`src/rtl/dff_pipe.sv`:
```
// dff_pipe: WIDTH-bit, DEPTH-stage enabled delay line with per-stage valid and synchronous flush.
// Optional per-stage parity with a registered output check when DFF_PIPE_PARITY_EN is defined.
module dff_pipe #(
    parameter int unsigned      WIDTH     = 8,
    parameter int unsigned      DEPTH     = 4,
    parameter logic [WIDTH-1:0] RESET_VAL = '0
) (
    input  logic                         clk,
    input  logic                         async_reset_n,
    input  logic                         en,
    input  logic                         flush,
    input  logic                         d_valid,
    input  logic [WIDTH-1:0]             d,
`ifdef DFF_PIPE_PARITY_EN
    input  logic                         err_inject,
    output logic                         par_err,
`endif
    output logic                         q_valid,
    output logic [WIDTH-1:0]             q,
    output logic [$clog2(DEPTH+1)-1:0]   occupancy
);

    localparam int unsigned OccW = $clog2(DEPTH + 1);

    logic [WIDTH-1:0] s_q [DEPTH];
    logic [WIDTH-1:0] s_d [DEPTH];
    logic [DEPTH-1:0] v_q, v_d;
    logic [OccW-1:0]  occ_q, occ_d;

    // Data only moves on advance; flush clears valids but leaves data untouched.
    always_comb begin
        s_d = s_q;
        v_d = v_q;
        if (flush) begin
            v_d = '0;
        end else if (en) begin
            s_d[0] = d;
            v_d[0] = d_valid;
            for (int unsigned i = 1; i < DEPTH; i++) begin
                s_d[i] = s_q[i-1];
                v_d[i] = v_q[i-1];
            end
        end
    end

    // Occupancy tracks the valid bits being loaded on this edge, so it never lags.
    always_comb begin
        occ_d = '0;
        for (int unsigned i = 0; i < DEPTH; i++) begin
            occ_d = occ_d + OccW'(v_d[i]);
        end
    end

    always_ff @(posedge clk or negedge async_reset_n) begin
        if (!async_reset_n) begin
            for (int unsigned i = 0; i < DEPTH; i++) begin
                s_q[i] <= RESET_VAL;
            end
            v_q   <= '0;
            occ_q <= '0;
        end else begin
            for (int unsigned i = 0; i < DEPTH; i++) begin
                s_q[i] <= s_d[i];
            end
            v_q   <= v_d;
            occ_q <= occ_d;
        end
    end

    assign q         = s_q[DEPTH-1];
    assign q_valid   = v_q[DEPTH-1];
    assign occupancy = occ_q;

`ifdef DFF_PIPE_PARITY_EN
    logic [DEPTH-1:0] p_q, p_d;
    logic             par_err_q, par_err_d;

    always_comb begin
        p_d = p_q;
        if (!flush && en) begin
            p_d[0] = (^d) ^ err_inject;
            for (int unsigned i = 1; i < DEPTH; i++) begin
                p_d[i] = p_q[i-1];
            end
        end
    end

    // Checked against the word currently held in the last stage, reported one cycle later.
    always_comb begin
        par_err_d = v_q[DEPTH-1] & ((^s_q[DEPTH-1]) ^ p_q[DEPTH-1]);
    end

    always_ff @(posedge clk or negedge async_reset_n) begin
        if (!async_reset_n) begin
            p_q       <= {DEPTH{^RESET_VAL}};
            par_err_q <= 1'b0;
        end else begin
            p_q       <= p_d;
            par_err_q <= par_err_d;
        end
    end

    assign par_err = par_err_q;
`endif

    occ_bound_a: assert property (@(posedge clk) disable iff (!async_reset_n)
        occupancy <= OccW'(DEPTH));

    flush_empties_a: assert property (@(posedge clk) disable iff (!async_reset_n)
        flush |=> (occupancy == '0) && !q_valid);

endmodule

```
`config.mk`:
```
export PLATFORM = asap7
export DESIGN_NAME = dff_pipe
export DESIGN_NICKNAME = d
export VERILOG_FILES = /design/src/rtl/dff_pipe.sv
export SDC_FILE = /design/constraint.sdc
export NUM_CORES = 1
export LEC_CHECK = 0
export BUFFER_PORTS_ARGS = -buffer_cell BUFx2_ASAP7_75t_R
export CORE_ASPECT_RATIO = 1.2
export CORE_UTILIZATION = 28
export CORNER = BC
export CTS_BUF_LIST = BUFx4_ASAP7_75t_R
export CTS_CLUSTER_DIAMETER = 20
export DETAILED_ROUTE_END_ITERATION = 10
export GPL_TIMING_DRIVEN = 0
export PLACE_DENSITY = 0.48
export SYNTH_ARGS = -nofsm -noshare
export SYNTH_HDL_FRONTEND = slang
export SYNTH_SLANG_ARGS = --single-unit
```
`constraint.sdc`:
```
# times in ps, capacitances in fF
create_clock -name clk -period 515 [get_ports clk]
set_input_delay 51.5 -clock clk [delete_from_list [all_inputs] [get_ports clk]]
set_output_delay 51.5 -clock clk [all_outputs]
set_load 3 [all_outputs]
```
==> results.tsv, run 1 <==
metric	value	unit
status	finished, final reports clean	
CP Capture Type	flip-flop	
critical path's top delay family	compound AO/OA/AOI/OAI gates	
Routed Antenna Nets	0	
Fin. Hold Viols	0	
1st-iter DRT viols	20	
Worst path slowest cell	FAx1	
Critical R2R Capture	occupancy[1]	
die footprint	134	sq um
hold slack	29.5	ps
Die X	10.7	um
total of max-cap violations	0	
clock root buffer	BUFx4	
Crit Path Category	primary input to flip-flop	
# rows	38	
largest net degree at the start of global routing	40	
gr ovfl total	0	
critical path depth	8	
Yosys warnings	1	
VDD IR-drop max	1.48	mV
Vias	1534	
Overall Global Routing Usage	0.0429	
Worst-Skew Late Latency	42	ps
layout net count	246	
fillcell total	479	
H-tree lvl count	2	
n_diodes	0	
worst r2r src	v_q[0]	
fin. max-slew vios	0	
total power	0.259	mW
CTS Hold Bufs	0	
worst slew pin tran	134	ps
Post-route DRC	0	
total clock sinks	39	
detailed-routing wirelength on M2	168	um
multi-input logic area	8.11	sq um
synthesis-stage register bit count	39	
Final setup viols	0	
Initial Util	0.288	
RSZ-0062 raised after global routing	false	
Vias/cell	4.96	
worst-path fanout max	10	
CP arrival	256	ps
Worst R2R Setup Slack	300	ps
drt pass-1 iters	2	
Slew HR	0.583	
Clk pin slew, worst setup/hold paths	18	ps
period utilization	0.442	
Die H	12.5	um
number of buffers created by CTS	5	
setup_tns	0	ps
pre-CTS setup slack	242	ps
global-route wire length before repair	697	um
Peak Freq	4.39	GHz
io pins	25	
CP required	543	ps
crit path buf inv count	3	
Worst Reg2Reg Path Length in Cells	6	
most frequent cells in the layout	DFFASRHQNx1, TIEHIx1, BUFx2, AND3x1	
crit path time final	228	ps
routed wl M4	17	um
Max clock buf depth	2	
Final WS setup	287	ps
Post-DP HPWL	300	um
WL per Instance	1.39	um
CP startpoint kind	primary input	
vias in the first global route	1480	
IO buf count	24	
final wirelength	428	um
post-cts sizing count	0	
Avg Inst Size Synth	0.157	sq um
sequential area share after synthesis	0.576	
Cells after Synth	163	
CTS tree	built	
PwrDens	8080	nW/um^2
Hold Path Class	primary input to asynchronous set/reset pin	
M3 WL post-DR	223	um
gpl congestion	0.499	
post-CTS setup repair buffer count	0	
clk_skew	2.06	ps
Netlist cell types	17	
Synth Cell Area	25.6	sq um
Max Used Layer	M5	
proportion of layout cells with a drive suffix above 1	0.253	
worst-path cell chain	BUFx2, INVx3, BUFx2, OA211x2, FAx1, NOR2x1, OA211x2, XNOR2x1	
leakage power	13.9	nW
Layout area overhead	24.8	%
total core area	89.2	sq um
register area	14.8	sq um
max incr delay on CP	56	ps
area by class of cell:
class	count	share of cell area
Clock buffer	5	0.0159
Buffer	19	0.0496
Tie cell	39	0.0533
Sequential cell	39	0.462
Tap cell	76	0.0692
Inverter	25	0.0351
Timing Repair Buffer	24	0.0546
Clock inverter	3	0.00729
Multi-Input combinational cell	79	0.253
sequential cells by signal, indices dropped and copies added, names as in the netlist:
signal and flops:
v_q 4, s_q 24, occupancy 3, q 8
synth_stat cells:
master	n	area [sq um]
DFFASRHQNx1	39	14.8
AND3x1	32	2.80
AOI21x1	24	2.80
INVx1	24	1.05
BUFx2	13	0.948
AO21x1	8	0.700
OA211x2	5	0.583
BUFx3	4	0.350
NAND2x1	4	0.350
BUFx6f	2	0.292
XNOR2x1	2	0.350
AND2x2	1	0.0875
FAx1	1	0.204
INVx3	1	0.0729
NAND2x2	1	0.146
NOR2x1	1	0.0875
TIEHIx1	1	0.0437
per-stage QoR:
step,utilization,instance area (sq um),instances
after detailed placement,0.351,31.3,301
after floorplan,-,27.3,201
final,0.359,32.0,309
after CTS,0.359,32.0,309
after global routing,0.359,32.0,309
after global placement,0.351,31.3,301
kinds of logic (layout without fill, tap and decap cells):
family / count (synthesis) / count (layout) / synth area share
compound gates: 37 / 37 / 0.159
xor+xnor: 2 / 2 / 0.0136
fa+ha+maj: 1 / 1 / 0.00796
buf+inv: 44 / 76 / 0.106
flops: 39 / 39 / 0.576
other cells: 1 / 39 / 0.00171
simple gates: 39 / 39 / 0.135
worst max path at each step:
stage,start,end,slack (ps)
CTS,flush,occupancy[1],286
detailed placement,flush,occupancy[1],242
finish,flush,occupancy[1],287
floorplan,flush,occupancy[1],278
global placement,flush,occupancy[1],243
global route,flush,occupancy[1],282
per-layer routing:
layer  vias up  global-route usage
M1         611                   -
M2         869              0.0872
M3          35              0.0886
M4          19              0.0130
M5           0              0.0219
M6           0                   0
M7           -                   0
power by group:
part / internal, mW / leakage [nW] / switching, mW
clock: 0.0264 / 0.544 / 0.0407
sequential: 0.119 / 4.64 / 0.0127
combinational: 0.0277 / 8.74 / 0.0319
total: 0.173 / 13.9 / 0.0853
Power figures use the tool's default switching activity.
==> inputs of run 2 (changes only) <==
- clock period: 515 -> 210 ps (I/O delays scaled with it)
==> run 2 against run 1 <==
- the run now ends with negative hold slack unresolved
- critical path type is now flip-flop to flip-flop
- highest routed layer unchanged
- largest power group unchanged
- flip-flop and latch count is the same
- setup slack got worse by 280 ps
- first-iteration DRC count did not move
- sequential share of layout area shrank 1.2 points
- routed wire length did not move
- critical path depth decreased by 1
- total power increased by 150%
- cell area is 2.6% higher
- die area is the same
==> results.tsv, run 2 (synthesis results as in run 1) <==
metric	value	unit
IO buf count	24	
largest net degree at the start of global routing	40	
vias in the first global route	1524	
Layout area overhead	28.1	%
period utilization	0.970	
gr ovfl total	0	
Vias/cell	4.93	
Die X	10.7	um
io pins	25	
Overall Global Routing Usage	0.0433	
# rows	38	
crit path time final	204	ps
CTS tree	built	
Initial Util	0.288	
global-route wire length before repair	703	um
Max clock buf depth	2	
Final setup viols	0	
layout net count	257	
number of buffers created by CTS	5	
die footprint	134	sq um
clock root buffer	BUFx4	
max reg flops	24	
total of max-cap violations	0	
worst-path fanout max	2	
clk_skew	1.96	ps
drt pass-1 iters	2	
CP Capture Type	flip-flop	
most common cell after layout, fill and taps aside	BUFx2	
Clk pin slew, worst setup/hold paths	18	ps
Post-route DRC	0	
leakage power	14.5	nW
total clock sinks	39	
worst slew pin tran	135	ps
fillcell total	476	
final core occ	0.368	
n_diodes	0	
CP required	238	ps
Crit Path Category	flip-flop to flip-flop	
gpl congestion	0.499	
VDD IR-drop max	3.60	mV
Largest Register	s_q	
1st-iter DRT viols	20	
CP startpoint kind	flip-flop	
hold slack	-0.257	ps
WL per Instance	1.34	um
CP arrival	232	ps
setup_tns	0	ps
status	finished, violations left	
fin. max-slew vios	0	
Slew HR	0.579	
final wirelength	428	um
Die H	12.5	um
Hold Path Class	primary input to asynchronous set/reset pin	
Post-DP HPWL	300	um
Routed Antenna Nets	0	
Fin. Hold Viols	1	
proportion of layout cells with a drive suffix above 1	0.287	
violated checks	negative hold slack	
H-tree lvl count	2	
most frequent cells in the layout	BUFx2, DFFASRHQNx1, TIEHIx1, AND3x1	
PwrDens	19500	nW/um^2
Worst-Skew Late Latency	42	ps
total core area	89.2	sq um
Vias	1576	
RSZ-0062 raised after global routing	false	
Peak Freq	4.91	GHz
==> run 2: changes by cell type in the layout (fill, tap and decap cells not counted), sizes merged <==
cell / delta
BUF: +11
==> run 2: area by class of cell <==
type / count / area, sq um / share of cell area
plain buffers: 19 / 1.59 / 0.0484
clock inverters: 3 / 0.233 / 0.00710
inverters: 25 / 1.12 / 0.0342
repair buffers: 35 / 2.58 / 0.0786
clock buffers: 5 / 0.510 / 0.0155
tie cells: 39 / 1.71 / 0.0519
flip-flops and latches: 39 / 14.8 / 0.450
multi-input cells: 79 / 8.11 / 0.247
well taps: 76 / 2.22 / 0.0675
==> run 2: worst paths after layout <==
kind / to / cells after the start / start / slack, ps
worst max-delay path: occupancy[1] / 7 / v_q[2] / 6
worst min-delay path: v_q[2] / 1 / async_reset_n / -0.3
worst max register to register: occupancy[1] / 7 / v_q[2] / 6
worst min register to register: s_q[17] / 1 / s_q[17] / 39
max in group asynchronous: q[7] / 1 / async_reset_n / 183
min in group clk: s_q[24] / 3 / en / 6
==> run 2: per-stage QoR <==
step | instance area, sq um | setup slack (ps) | power (mW) | cells | hold WS (ps)
final | 32.8 | 6.38 | 0.642 | 320 | -0.257
after global routing | 32.8 | 0.572 | 0.666 | 320 | 5.04
after CTS | 32.8 | 6.15 | 0.648 | 319 | 0.393
after detailed placement | 31.3 | -32.1 | 0.479 | 301 | 38.7
after global placement | 31.3 | -31.1 | 0.478 | 301 | 38.2
after floorplan | 27.3 | 3.72 | 0.440 | 201 | 4.10
==> run 2: metal layers <==
metal	wire length (um)	up-vias	global-route usage
M4	19	19	0.0142
M2	166	885	0.0869
M5	19	0	0.0225
M3	223	39	0.0891
M6	0	0	0
M1	-	633	-
M7	0	-	0
==> run 2: report_power, final <==
| part | internal [mW] | switching, mW |
|---|---|---|
| Sequential | 0.293 | 0.0313 |
| Combinational | 0.0741 | 0.0798 |
| Clock | 0.0647 | 0.0996 |
| Total | 0.431 | 0.211 |
==> run 2: timing repair <==
item | 4_1_cts | 5_1_grt
setup endpoints to repair | 2 | 0
gates resized for setup | 0 | 0
setup buffers | 2 | 0
hold buffers | 8 | 1
endpoints found under the hold margin | 8 | 1
==> run 2: critical path, stage by stage, from the launching register on <==
cell         delay, ps
DFFASRHQNx1         46
NAND2x1              8
OA211x2             32
FAx1                40
BUFx3               18
NOR2x1               7
OA211x2             23
XNOR2x1             16
==> inputs of run 3 (changes only) <==
- CELL_PAD_IN_SITES_DETAIL_PLACEMENT: default -> 1
- CELL_PAD_IN_SITES_GLOBAL_PLACEMENT: default -> 1
- PLACE_DENSITY: 0.48 -> 0.56
==> run 3 against run 2 <==
- the flow still finishes with violations (negative hold slack)
- die area unchanged
- core utilization shrank 0.13 points
- combinational power barely moved
- total power increased by 0.48%
- first-iteration DRC count is 90% lower
- count of clock-buffer cells in the layout rose by 2
- largest cell class unchanged
==> results.tsv, run 3 (synthesis results as in run 1) <==
metric	value	unit
leakage power	14.4	nW
layout net count	255	
max reg flops	24	
Fin. Hold Viols	1	
Overall Global Routing Usage	0.0435	
Vias	1562	
# rows	38	
Vias/cell	4.91	
vias in the first global route	1614	
M3 WL post-DR	217	um
H-tree lvl count	2	
crit path buf inv count	1	
VDD IR-drop max	4.28	mV
Peak Freq	4.89	GHz
Clk pin slew, worst setup/hold paths	17	ps
most common cell after layout, fill and taps aside	BUFx2	
critical path's top delay family	compound AO/OA/AOI/OAI gates	
CP Capture Type	flip-flop	
drt pass-1 iters	3	
Die X	10.7	um
total core area	89.2	sq um
Worst path slowest cell	DFFASRHQNx1	
hold slack	-1.10	ps
total power	0.645	mW
clock root buffer	BUFx4	
Largest Register	s_q	
status	finished, violations left	
Final setup viols	0	
Post-DP HPWL	311	um
crit path time final	205	ps
Die H	12.5	um
worst-path cell chain	NAND2x1, OA211x2, FAx1, BUFx3, NOR2x1, OA211x2, XNOR2x1	
CP startpoint kind	flip-flop	
proportion of layout cells with a drive suffix above 1	0.281	
Initial Util	0.288	
CP required	239	ps
RSZ-0062 raised after global routing	true	
routed wl M4	27	um
gr ovfl total	0	
number of buffers created by CTS	5	
WL per Instance	1.33	um
worst-path fanout max	2	
CP arrival	234	ps
max incr delay on CP	48	ps
final core occ	0.367	
die footprint	134	sq um
worst slew pin tran	125	ps
global-route wire length before repair	704	um
CTS tree	built	
Worst-Skew Late Latency	41	ps
gpl congestion	0.497	
Routed Antenna Nets	0	
PwrDens	19700	nW/um^2
io pins	25	
Slew HR	0.608	
clk_skew	1.77	ps
fin. max-slew vios	0	
total clock sinks	39	
largest net degree at the start of global routing	40	
Post-route DRC	0	
Layout area overhead	27.6	%
Hold Path Class	primary input to asynchronous set/reset pin	
Max clock buf depth	2	
non-filler cells, final	318	
violated checks	negative hold slack	
most frequent cells in the layout	BUFx2, DFFASRHQNx1, TIEHIx1, AND3x1	
post-cts sizing count	0	
most numerous cell on the critical path	OA211x2	
placed cell count	301	
Crit Path Category	flip-flop to flip-flop	
detailed-routing wirelength on M2	159	um
total of max-cap violations	0	
pre-CTS setup slack	-34.3	ps
period utilization	0.974	
final wirelength	424	um
1st-iter DRT viols	2	
IO buf count	24	
Final WS setup	5.36	ps
n_diodes	0	
[run 3: changes by cell type in the layout (fill, tap and decap cells not counted)]
cell	before	now
INVx4	2	0
BUFx4	5	7
BUFx2	46	44
[run 3: cell type report]
class | count | area [sq um]
Clock inverter | 1 | 0.0583
Inverter | 25 | 1.12
Fill cell | 536 | 56.5
Sequential cell | 39 | 14.8
Clock buffer | 7 | 0.714
Tap cell | 76 | 2.22
Timing Repair Buffer | 33 | 2.43
Multi-Input combinational cell | 79 | 8.11
Buffer | 19 | 1.59
Tie cell | 39 | 1.71
[run 3: timing repair]
action / CTS / global route
setup buffers: 2 / 0
endpoints found under the setup margin: 2 / 2
endpoints found under the hold margin: 6 / 1
pin swaps: 1 / 1
hold buffers: 6 / 1
[run 3: per-stage QoR]
step	area, sq um	TNS, ps
finish	32.7	0
global route	32.7	-0.971
CTS	32.7	0
detailed placement	31.3	-66.0
global placement	31.3	-61.6
floorplan	27.3	0
[run 3: power breakdown]
group	total (mW)	internal (mW)	leakage [nW]	switching, mW
logic	0.153	0.0735	9.19	0.0794
registers	0.324	0.293	4.64	0.0310
clock network	0.168	0.0810	0.565	0.0873
[run 3: worst register-to-register path: cells and delay by family, from the launching register on]
family | cells | stage delay [ps]
AOI/OAI and AO/OA | 2 | 53
xor gates and xnor gates | 1 | 16
adders and majority gates | 1 | 42
buffers and inverters | 1 | 18
and+or+nand+nor | 2 | 15
DFF | 1 | 48
[run 3: per-layer routing]
metal	part of all wire	GRT usage	vias to the layer above
M4	0.064	0.0154	18
M7	0	0	-
M2	0.38	0.0846	868
M6	0	0	0
M3	0.51	0.0919	46
M1	-	-	630
M5	0.045	0.0212	0
[run 3: path summary, 6_finish.rpt]
check                                    from  depth (start not counted)           end  slack (ps)
worst max-delay path                   v_q[0]                          7  occupancy[1]           5
min in group clk                         d[6]                          3       s_q[30]         0.8
worst min-delay path            async_reset_n                          1  occupancy[0]          -1
worst max register to register         v_q[0]                          7  occupancy[1]           5
max in group asynchronous       async_reset_n                          1       s_q[28]         184
worst min register to register        s_q[17]                          1       s_q[17]          39
